$ cat src/rtl/imm_field_packer_if.sv
// imm_field_packer_if: input/output handshake bundle of the immediate-field packer.
interface imm_field_packer_if;
    localparam int unsigned VALUE_W = 32;
    localparam int unsigned FIELD_W = 26;
    localparam int unsigned SEL_W   = 2;

    logic               in_valid;
    logic               in_ready;
    logic [VALUE_W-1:0] in_value;
    logic [SEL_W-1:0]   in_select;
    logic               out_valid;
    logic               out_ready;
    logic [FIELD_W-1:0] out_field;
    logic [SEL_W-1:0]   out_select;
    logic               out_overflow;
    logic               out_invalid;

    // Producer of words / consumer of results.
    modport master (
        output in_valid, in_value, in_select, out_ready,
        input  in_ready, out_valid, out_field, out_select, out_overflow, out_invalid
    );

    // The packer itself.
    modport slave (
        input  in_valid, in_value, in_select, out_ready,
        output in_ready, out_valid, out_field, out_select, out_overflow, out_invalid
    );
endinterface

$ cat src/rtl/imm_field_packer.sv
// imm_field_packer: two-stage encoder from a 32-bit signed value to the
// 26/14/17-bit immediate field the sign extender expands back, with overflow
// flagging and a saturating error counter.
// Optional feature macro: IMM_PACK_SATURATE_EN (clamp out-of-range values
// instead of truncating them).
module imm_field_packer (
    input  logic                clock,
    input  logic                reset,
    imm_field_packer_if.slave   bus,
    input  logic                err_clear,
    output logic [15:0]         err_count,
    output logic                err_sticky
);
    localparam int unsigned VALUE_W = 32;
    localparam int unsigned FIELD_W = 26;
    localparam int unsigned SEL_W   = 2;
    localparam int unsigned CNT_W   = 16;
    localparam int unsigned NW_W    = 5;

    // Stage 1: accepted input word
    logic               s1_valid_q,  s1_valid_d;
    logic [VALUE_W-1:0] s1_value_q,  s1_value_d;
    logic [SEL_W-1:0]   s1_select_q, s1_select_d;

    // Stage 2: computed result, drives the output side
    logic               s2_valid_q,    s2_valid_d;
    logic [FIELD_W-1:0] s2_field_q,    s2_field_d;
    logic [SEL_W-1:0]   s2_select_q,   s2_select_d;
    logic               s2_overflow_q, s2_overflow_d;
    logic               s2_invalid_q,  s2_invalid_d;

    // Error accounting
    logic [CNT_W-1:0]   err_count_q,  err_count_d;
    logic               err_sticky_q, err_sticky_d;

    // Handshake and datapath intermediates
    logic               in_ready_c;
    logic               in_fire_c;
    logic               s1_adv_c;
    logic               out_fire_c;
    logic [NW_W-1:0]    field_w_c;
    logic [VALUE_W-1:0] shifted_c;
    logic [VALUE_W-1:0] mask_c;
    logic [VALUE_W-1:0] half_c;
    logic               fits_c;
    logic [FIELD_W-1:0] calc_field_c;
    logic               calc_overflow_c;
    logic               calc_invalid_c;

    // Pipeline flow control: S1 moves on whenever S2 is empty or draining.
    always_comb begin
        out_fire_c = s2_valid_q && bus.out_ready;
        s1_adv_c   = s1_valid_q && (!s2_valid_q || bus.out_ready);
        in_ready_c = !s1_valid_q || !s2_valid_q || bus.out_ready;
        in_fire_c  = bus.in_valid && in_ready_c;
    end

    // Encode the S1 word: fit test via arithmetic shift, then truncate or clamp.
    always_comb begin
        calc_field_c    = '0;
        calc_overflow_c = 1'b0;
        calc_invalid_c  = 1'b0;
        field_w_c       = NW_W'(26);
        unique case (s1_select_q)
            2'b01:   field_w_c = NW_W'(14);
            2'b10:   field_w_c = NW_W'(17);
            default: field_w_c = NW_W'(26);
        endcase
        // Bits [31:N-1] all equal means the value survives an N-bit round trip.
        shifted_c = VALUE_W'($signed(s1_value_q) >>> (field_w_c - NW_W'(1)));
        fits_c    = (shifted_c == '0) || (&shifted_c);
        mask_c    = (VALUE_W'(1) << field_w_c) - VALUE_W'(1);
        half_c    = VALUE_W'(1) << (field_w_c - NW_W'(1));
        if (s1_select_q == 2'b11) begin
            calc_invalid_c = 1'b1;
        end else begin
            calc_overflow_c = !fits_c;
            calc_field_c    = FIELD_W'(s1_value_q & mask_c);
`ifdef IMM_PACK_SATURATE_EN
            if (!fits_c) begin
                calc_field_c = s1_value_q[VALUE_W-1] ? FIELD_W'(half_c)
                                                     : FIELD_W'(half_c - VALUE_W'(1));
            end
`endif
        end
    end

    // Next-state for both stages and the error counters.
    always_comb begin
        s1_valid_d    = s1_valid_q;
        s1_value_d    = s1_value_q;
        s1_select_d   = s1_select_q;
        s2_valid_d    = s2_valid_q;
        s2_field_d    = s2_field_q;
        s2_select_d   = s2_select_q;
        s2_overflow_d = s2_overflow_q;
        s2_invalid_d  = s2_invalid_q;
        err_count_d   = err_count_q;
        err_sticky_d  = err_sticky_q;

        if (s1_adv_c) begin
            s1_valid_d = 1'b0;
        end
        if (in_fire_c) begin
            s1_valid_d  = 1'b1;
            s1_value_d  = bus.in_value;
            s1_select_d = bus.in_select;
        end

        if (out_fire_c) begin
            s2_valid_d = 1'b0;
        end
        if (s1_adv_c) begin
            s2_valid_d    = 1'b1;
            s2_field_d    = calc_field_c;
            s2_select_d   = s1_select_q;
            s2_overflow_d = calc_overflow_c;
            s2_invalid_d  = calc_invalid_c;
        end

        // A clear in the same cycle swallows the coinciding error.
        if (err_clear) begin
            err_count_d  = '0;
            err_sticky_d = 1'b0;
        end else if (out_fire_c && (s2_overflow_q || s2_invalid_q)) begin
            if (err_count_q != '1) begin
                err_count_d = err_count_q + CNT_W'(1);
            end
            err_sticky_d = 1'b1;
        end
    end

    // State registers with synchronous active-low reset.
    always_ff @(posedge clock) begin
        if (!reset) begin
            s1_valid_q    <= 1'b0;
            s1_value_q    <= '0;
            s1_select_q   <= '0;
            s2_valid_q    <= 1'b0;
            s2_field_q    <= '0;
            s2_select_q   <= '0;
            s2_overflow_q <= 1'b0;
            s2_invalid_q  <= 1'b0;
            err_count_q   <= '0;
            err_sticky_q  <= 1'b0;
        end else begin
            s1_valid_q    <= s1_valid_d;
            s1_value_q    <= s1_value_d;
            s1_select_q   <= s1_select_d;
            s2_valid_q    <= s2_valid_d;
            s2_field_q    <= s2_field_d;
            s2_select_q   <= s2_select_d;
            s2_overflow_q <= s2_overflow_d;
            s2_invalid_q  <= s2_invalid_d;
            err_count_q   <= err_count_d;
            err_sticky_q  <= err_sticky_d;
        end
    end

    assign bus.in_ready     = in_ready_c;
    assign bus.out_valid    = s2_valid_q;
    assign bus.out_field    = s2_field_q;
    assign bus.out_select   = s2_select_q;
    assign bus.out_overflow = s2_overflow_q;
    assign bus.out_invalid  = s2_invalid_q;
    assign err_count        = err_count_q;
    assign err_sticky       = err_sticky_q;
endmodule

$ cat src/flat_wrapper.sv
// flat-port wrapper written by rule: the top's interface ports become plain ports
module imm_field_packer_flat 
  (clock, reset, err_clear, err_count, err_sticky, bus_in_valid, bus_in_value, bus_in_select, bus_out_ready, bus_in_ready, bus_out_valid, bus_out_field, bus_out_select, bus_out_overflow, bus_out_invalid);
  imm_field_packer_if bus_i ();
  input  logic clock;
  input  logic reset;
  input  logic err_clear;
  output logic [15:0] err_count;
  output logic err_sticky;
  input wire logic [$bits(bus_i.in_valid)-1:0] bus_in_valid;
  input wire logic [$bits(bus_i.in_value)-1:0] bus_in_value;
  input wire logic [$bits(bus_i.in_select)-1:0] bus_in_select;
  input wire logic [$bits(bus_i.out_ready)-1:0] bus_out_ready;
  output wire logic [$bits(bus_i.in_ready)-1:0] bus_in_ready;
  output wire logic [$bits(bus_i.out_valid)-1:0] bus_out_valid;
  output wire logic [$bits(bus_i.out_field)-1:0] bus_out_field;
  output wire logic [$bits(bus_i.out_select)-1:0] bus_out_select;
  output wire logic [$bits(bus_i.out_overflow)-1:0] bus_out_overflow;
  output wire logic [$bits(bus_i.out_invalid)-1:0] bus_out_invalid;
  assign bus_i.in_valid = bus_in_valid;
  assign bus_i.in_value = bus_in_value;
  assign bus_i.in_select = bus_in_select;
  assign bus_i.out_ready = bus_out_ready;
  assign bus_in_ready = bus_i.in_ready;
  assign bus_out_valid = bus_i.out_valid;
  assign bus_out_field = bus_i.out_field;
  assign bus_out_select = bus_i.out_select;
  assign bus_out_overflow = bus_i.out_overflow;
  assign bus_out_invalid = bus_i.out_invalid;
  imm_field_packer u_core (.clock(clock), .reset(reset), .bus(bus_i), .err_clear(err_clear), .err_count(err_count), .err_sticky(err_sticky));
endmodule
$ cat config.mk
export PLATFORM = ihp-sg13g2
export DESIGN_NAME = imm_field_packer_flat
export DESIGN_NICKNAME = d
export VERILOG_FILES = /design/src/rtl/imm_field_packer_if.sv /design/src/rtl/imm_field_packer.sv /design/src/flat_wrapper.sv
export SDC_FILE = /design/constraint.sdc
export NUM_CORES = 1
export LEC_CHECK = 0
export ABC_AREA = 1
export BUFFER_PORTS_ARGS = -buffer_cell sg13g2_buf_1
export CORE_MARGIN = 20
export CORE_UTILIZATION = 59
export DETAILED_ROUTE_END_ITERATION = 6
export PLACE_DENSITY = 0.85
export SYNTH_ARGS = -nofsm -noshare
export SYNTH_HDL_FRONTEND = slang
export SYNTH_SLANG_ARGS = --single-unit
$ cat constraint.sdc
create_clock -name clock -period 3.5 [get_ports clock]
set_input_delay 0.175 -clock clock [delete_from_list [all_inputs] [get_ports clock]]
set_output_delay 0.175 -clock clock [all_outputs]
set_load 0.01 [all_outputs]
==> impl_metrics.csv, run 1 <==
group,metric,value,unit
run_status,status,"finished with violations",
run_status,violations,"max-fanout violations",
clock_tree,tritoncts,"built",
grt,grt_max_degree,17,
worst_setup_path,crit_top_cell,"nor3_2",
worst_setup_path,r2r_start,"u_core.err_count[1]",
power,p_clk_share,29.0,%
route,drc,0,
worst_setup_path,crit_arrival,2.67,ns
power,p_leak,0.217,uW
clock_tree,clkSinkCount,83,
min_path,min_from,"bus_in_value[0]",
clock_tree,clock_latency,0.34,ns
clock_tree,cts_buffer_depth,2,
yosys,synth_area,0.00732,mm^2
worst_setup_path,start_kind,"register",
sta,fmax,409,MHz
route,routed_wl,14.2,mm
worst_setup_path,reg2reg_depth,12,
yosys,yosys_warnings,1,
yosys,synth_area_per_cell,16.0,um^2
sta,tns,0,ns
sta,rsz0062_at_grt,"false",
power,power_density,232,mW/mm^2
final_layout,drive_gt1_share,6.76,%
clock_tree,cts_htree_levels,4,
sta,finalCritPeriodShare,69.8,%
worst_setup_path,worst_path_largest_cell_delay,0.32,ns
route,drt_first_pass_iters,4,
floorplanning,die_h,151,um
place,pre_cts_slack,1.20,ns
power,switchingPower,366,uW
yosys,ys_seq_elements,83,
worst_setup_path,path_cells,"nand2_2 -> nor3_2 -> nand4_1 -> nor3_2 -> nand4_1 -> nor3_2 -> nand3_1 -> nand2_2 -> inv_8 -> buf_1 -> nor2_2 -> nor2_2",
yosys,ys_top_cells_by_area,"dfrbpq_1 56%, a21oi_1 6.7%, o21ai_1 5.2%, nor2_1 4.8%, inv_1 3.7%",
route,avgViaCountPerCell,5.51,
power,p_comb_share,6.5,%
clock_tree,holdBufCountCts,0,
clock_tree,cts_buffers,17,
floorplanning,start_util,62.4,%
worst_setup_path,worst_path_max_delay_cell,"nand3_1",
place,dpl.hpwl,11.4,mm
sta,worst_slack,1.06,ns
worst_setup_path,ff2ff_setup_slack,1.06,ns
route,drtIter0Drc,216,
final_layout,postLayoutCellArea,0.00905,mm^2
worst_setup_path,crit_path_end_kind,"register",
yosys,synth_top_area_share,55.5,%
power,p_sw_share,17.4,%
final_layout,n_antenna_cell,0,
sta,final_max_slew_viol_count,0,
sta,max-slew-margin-rel,87.8,%
floorplanning,die_w,151,um
power,ir_drop,3.06,mV
place,placed_area,0.00859,mm^2
worst_setup_path,reg2reg_to,"u_core.err_count[4]",
worst_setup_path,path_delay_family,"simple AND/OR/NAND/NOR gates",
grt,grt_pass1_vias,3641,
worst_setup_path,critical_path_class,"reg2reg",
place,port_buffers,87,
clock_tree,cts_setup_buffers,0,
clock_tree,ctsResizeCount,0,
min_path,hold_path.class,"in2reg",
yosys,synth_top_cell_by_area,"dfrbpq_1",
route,wl_per_cell,21.3,um
final_layout,final_nets,694,
final_layout,layout_commonest_cell,"buf_1",
final_layout,final_cell_mix,"122 x buf_1, 83 x dfrbpq_1, 83 x tiehi, 63 x inv_1, 54 x a21oi_1",
worst_setup_path,crit_buf_inv,2,
sta,fanout_violations,1,
floorplanning,rows,28,
floorplanning,core,0.0117,mm^2
power,pwr-share-seq,64.5,%
grt,grt_pass1_wl,22.5,mm
sta,worst_pin_slew,0.306,ns
min_path,hold_path_end,"u_core.s1_value_q[0]",
route,antenna_left,0,
floorplanning,pin_count,88,
place,place_congestion,0.538,
grt,grt_usage,8.51,%
yosys,synth_cell_types,25,
job,cap_violations,0,
clock_tree,clkSlewWorstSetupHoldPaths,0.03,ns
route,vias,3669,
grt,antenna_found_initial,0,
power,internal_power,1740,uW
min_path,whs_path_depth,3,
sta,fin_crit,2.44,ns
worst_setup_path,crit_fanout,8,
sta,skew,0.00488,ns
worst_setup_path,required,3.72,ns
yosys,synthCells,458,
sta,setup_viol,0,
final_layout,areaGrowthSynthToFinish,23.5,%
floorplanning,nWellTaps,0,
clock_tree,root_buffer,"buf_4",
yosys,seq_area_frac_synth,55.5,%
grt,grt-ovfl-total,0,
floorplanning,dieArea,0.0229,mm^2
final_layout,final_util,77.1,%
sta,finalHoldViolations,0,
==> worst reg2reg max path: stages, from the launching register on <==
cell and delay (ns):
dfrbpq_1 0.24, nand2_2 0.10, nor3_2 0.14, nand4_1 0.26, nor3_2 0.22, nand4_1 0.29, nor3_2 0.20, nand3_1 0.32
nand2_2 0.19, inv_8 0.05, buf_1 0.18, nor2_2 0.09, nor2_2 0.05
==> worst max-delay path by stage <==
| stage | startpoint | endpoint | depth (start not counted) |
|---|---|---|---|
| 5_1_grt | u_core.err_count[1] | u_core.err_count[4] | 12 |
| 3_3_place_gp | u_core.err_count[0] | u_core.err_count[6] | 12 |
| 3_5_place_dp | u_core.err_count[1] | u_core.err_count[4] | 12 |
| 4_1_cts | u_core.err_count[1] | u_core.err_count[4] | 12 |
| 2_1_floorplan | u_core.err_count[0] | u_core.err_count[9] | 12 |
| 6_report | u_core.err_count[1] | u_core.err_count[4] | 12 |
==> cell families (layout without fill, tap and decap cells) <==
kind of cell / after synthesis / after routing / share of synthesized area, %
AO/OA/AOI/OAI: 125 / 125 / 16.3
XOR/XNOR: 11 / 11 / 2.18
buffers and inverters: 78 / 204 / 7.06
flip-flops: 83 / 83 / 55.5
other: 1 / 83 / 0.0991
AND/OR/NAND/NOR: 160 / 160 / 18.8
==> cell usage after synthesis (all sizes together) <==
cell type	count
nor2b	1
nor2	65
o21ai	42
nor3	16
nand2b	2
buf	26
nor4	4
nand3	24
inv	52
a221oi	2
nand4	5
a22oi	25
a21o	2
a21oi	54
nand2	43
dfrbpq	83
tiehi	1
xnor2	11
==> layer usage <==
metal	wire length, um	vias to the layer above	share of wire [%]	GRT usage (%)
Metal5	0	-	0	0
Metal4	821	0	5.8	0.513
Metal3	6030	151	42	12.5
Metal2	7350	1589	52	22.3
Metal1	-	1929	-	-
==> power by group through the flow <==
stage,Combinational [uW],Sequential [uW],Clock [uW]
after CTS,135,1360,619
final,137,1360,609
after floorplan,86.5,1360,0
after global routing,155,1360,657
after global placement,128,1370,0
after detailed placement,133,1370,0
==> layout make-up <==
| type | instances | area, um^2 |
|---|---|---|
| fillers | 503 | 2690 |
| flip-flops and latches | 83 | 4070 |
| clock inverters | 13 | 70.8 |
| tie cells | 83 | 602 |
| repair buffers | 122 | 885 |
| multi-input cells | 296 | 2730 |
| clock buffers | 17 | 392 |
| inverters | 52 | 298 |
==> through the flow <==
step / hold WS (ns) / total power, uW / cells
2_1_floorplan: 0.266 / 1450 / 540
3_3_place_gp: 0.276 / 1500 / 636
3_5_place_dp: 0.280 / 1500 / 636
4_1_cts: 0.0240 / 2110 / 666
5_1_grt: 0.0237 / 2170 / 666
6_report: 0.0394 / 2100 / 666
==> flip-flops by register name, indices dropped and copies added, names as in the netlist, 2 cells and up <==
register               cells
u_core.s1_value_q         32
u_core.err_count          16
u_core.bus.out_field      26
u_core.bus.out_select      2
u_core.s1_select_q         2
(Power assumes the default switching activity.)
==> run 2: changes to the inputs <==
--- a/config.mk
+++ b/config.mk
@@ -8,9 +8,9 @@
 export ABC_AREA = 1
 export BUFFER_PORTS_ARGS = -buffer_cell sg13g2_buf_1
 export CORE_MARGIN = 20
-export CORE_UTILIZATION = 59
+export CORE_UTILIZATION = 50
 export DETAILED_ROUTE_END_ITERATION = 6
-export PLACE_DENSITY = 0.85
+export PLACE_DENSITY = 0.76
 export SYNTH_ARGS = -nofsm -noshare
 export SYNTH_HDL_FRONTEND = slang
 export SYNTH_SLANG_ARGS = --single-unit
==> constraint.sdc (replaced) <==
create_clock -name clock -period 2.1 [get_ports clock]
set_input_delay 0.105 -clock clock [delete_from_list [all_inputs] [get_ports clock]]
set_output_delay 0.105 -clock clock [all_outputs]
set_load 0.01 [all_outputs]
==> impl_metrics.csv, run 2 (synthesis results as in run 1) <==
group,metric,value,unit
sta,worst_pin_slew,0.224,ns
worst_setup_path,crit_top_cell,"buf_1",
worst_setup_path,start_kind,"register",
sta,finalCritPeriodShare,100,%
clock_tree,root_buffer,"buf_4",
place,port_buffers,87,
worst_setup_path,path_cells,"nand2_2 -> nor3_2 -> nand4_1 -> buf_1 -> buf_1 -> buf_1 -> buf_1 -> buf_1 -> buf_1 -> buf_1 -> buf_1 -> buf_1 -> buf_1 -> buf_1 -> buf_1 -> buf_1 -> buf_1 -> xnor2_1 -> nand3_1 -> nand2_2 -> nor2_2",
clock_tree,cts_htree_levels,4,
worst_setup_path,ff2ff_setup_slack,-0.002,ns
power,p_sw_share,17.4,%
power,pwr-share-seq,63.7,%
worst_setup_path,required,2.32,ns
worst_setup_path,reg2reg_to,"u_core.err_count[7]",
worst_setup_path,crit_path_end_kind,"register",
route,wl_per_cell,21.6,um
route,drtIter0Drc,260,
clock_tree,clkSlewWorstSetupHoldPaths,0.04,ns
run_status,violations,"max-fanout violations, negative setup slack",
worst_setup_path,crit_fanout,5,
power,power_density,362,mW/mm^2
final_layout,layout_commonest_cell,"buf_1",
sta,fmax,476,MHz
final_layout,largest_reg_flops,32,
grt,grt_usage,8.26,%
final_layout,final_cell_mix,"145 x buf_1, 83 x tiehi, 81 x dfrbpq_1, 63 x inv_1, 54 x a21oi_1",
place,place_congestion,0.539,
clock_tree,clkSinkCount,83,
sta,fin_crit,2.10,ns
power,ir_drop,6.12,mV
run_status,status,"finished with violations",
sta,fanout_violations,1,
min_path,whs_path_depth,3,
worst_setup_path,crit_arrival,2.32,ns
grt,grt-ovfl-total,0,
clock_tree,tritoncts,"built",
floorplanning,core,0.0141,mm^2
sta,setup_viol,1,
final_layout,areaGrowthSynthToFinish,33.7,%
sta,hold_slack,0.00892,ns
place,dpl.hpwl,11.4,mm
clock_tree,clock_latency,0.33,ns
power,switchingPower,617,uW
clock_tree,cts_buffers,17,
final_layout,largest-register,"u_core.s1_value_q",
power,internal_power,2930,uW
worst_setup_path,crit_buf_inv,14,
power,p_comb_share,7.7,%
floorplanning,rows,31,
job,cap_violations,0,
route,antenna_left,0,
worst_setup_path,reg2reg_depth,21,
grt,grt_max_degree,17,
min_path,hold_path_end,"u_core.s1_select_q[0]",
power,p_clk_share,28.6,%
grt,grt_pass1_wl,24.7,mm
worst_setup_path,r2r_start,"u_core.err_count[0]",
final_layout,n_antenna_cell,0,
sta,max-slew-margin-rel,91.0,%
grt,grt_pass1_vias,3847,
route,routed_wl,15.6,mm
floorplanning,die_h,161,um
grt,antenna_found_initial,0,
final_layout,final_nets,752,
final_layout,final_util,69.3,%
sta,worst_slack,-0.00155,ns
min_path,hold_path.class,"in2reg",
worst_setup_path,critical_path_class,"reg2reg",
route,drt_first_pass_iters,4,
power,p_leak,0.325,uW
route,drc,0,
worst_setup_path,path_depth,21,
floorplanning,start_util,51.9,%
floorplanning,dieArea,0.0259,mm^2
min_path,min_from,"bus_in_select[0]",
route,avgViaCountPerCell,5.37,
floorplanning,pin_count,88,
worst_setup_path,worst_path_max_delay_cell,"nand4_1",
final_layout,drive_gt1_share,6.49,%
floorplanning,nWellTaps,0,
floorplanning,die_w,161,um
sta,skew,0.00657,ns
sta,final_max_slew_viol_count,0,
sta,finalHoldViolations,0,
clock_tree,cts_buffer_depth,2,
route,vias,3889,
worst_setup_path,path_delay_family,"buffers and inverters",
worst_setup_path,worst_path_largest_cell_delay,0.23,ns
## run 2: worst max-delay path by stage
stage / start / endpoint / slack, ns
2_1_floorplan: u_core.err_count[0] / u_core.err_count[9] / 0.41
3_3_place_gp: u_core.err_count[0] / u_core.err_count[0] / 0.25
3_5_place_dp: u_core.err_count[0] / u_core.err_count[0] / 0.06
4_1_cts: u_core.err_count[0] / u_core.err_count[0] / 0.05
5_1_grt: u_core.err_count[0] / u_core.err_count[7] / -0.18
6_report: u_core.err_count[0] / u_core.err_count[7] / -0.002
## run 2: routing by layer
metal	wire length (um)	track usage (%)	share of wire (%)	vias up
Metal3	6550	12.1	42	133
Metal1	-	-	-	2050
Metal5	2	0	0.013	-
Metal4	808	0.438	5.2	2
Metal2	8260	21.8	53	1704
## run 2: area by class of cell
cell class                 count  area [um^2]
clock buffer                  17          392
clock inverter                13         70.8
fill                         675         4330
inverter                      52          298
multi-input combinational    296         2730
sequential                    83         4070
tie                           83          602
timing repair buffer         180         1620
## run 2: through the flow
step | cell area (um^2) | TNS [ns] | setup WS (ns) | std cells | power [uW]
after detailed placement | 8610 | 0 | 0.0636 | 639 | 2500
after global routing | 9790 | -0.182 | -0.182 | 724 | 3670
final | 9790 | -0.00155 | -0.00155 | 724 | 3550
after CTS | 9630 | 0 | 0.0481 | 703 | 3560
after floorplan | 7920 | 0 | 0.414 | 540 | 2420
after global placement | 8610 | 0 | 0.254 | 639 | 2500
## run 2: what timing repair did
item | in CTS | in global routing
hold buffers | 34 | 1
setup endpoints to repair | 0 | 8
setup buffers | 0 | 20
gates resized for setup | 0 | 2
hold endpoints to repair | 32 | 1
## run 2: tightest hold or removal path: cells and delay by family
family,cells,cell delay (ns)
AOI/OAI and AO/OA,2,0.15
buffers and inverters,1,0.05
## run 2: power groups by stage
stage | Sequential [uW] | Combinational (uW) | Clock [uW]
global route | 2260 | 307 | 1100
finish | 2260 | 272 | 1010
CTS | 2260 | 264 | 1040
detailed placement | 2280 | 224 | 0
global placement | 2280 | 218 | 0
floorplan | 2270 | 144 | 0
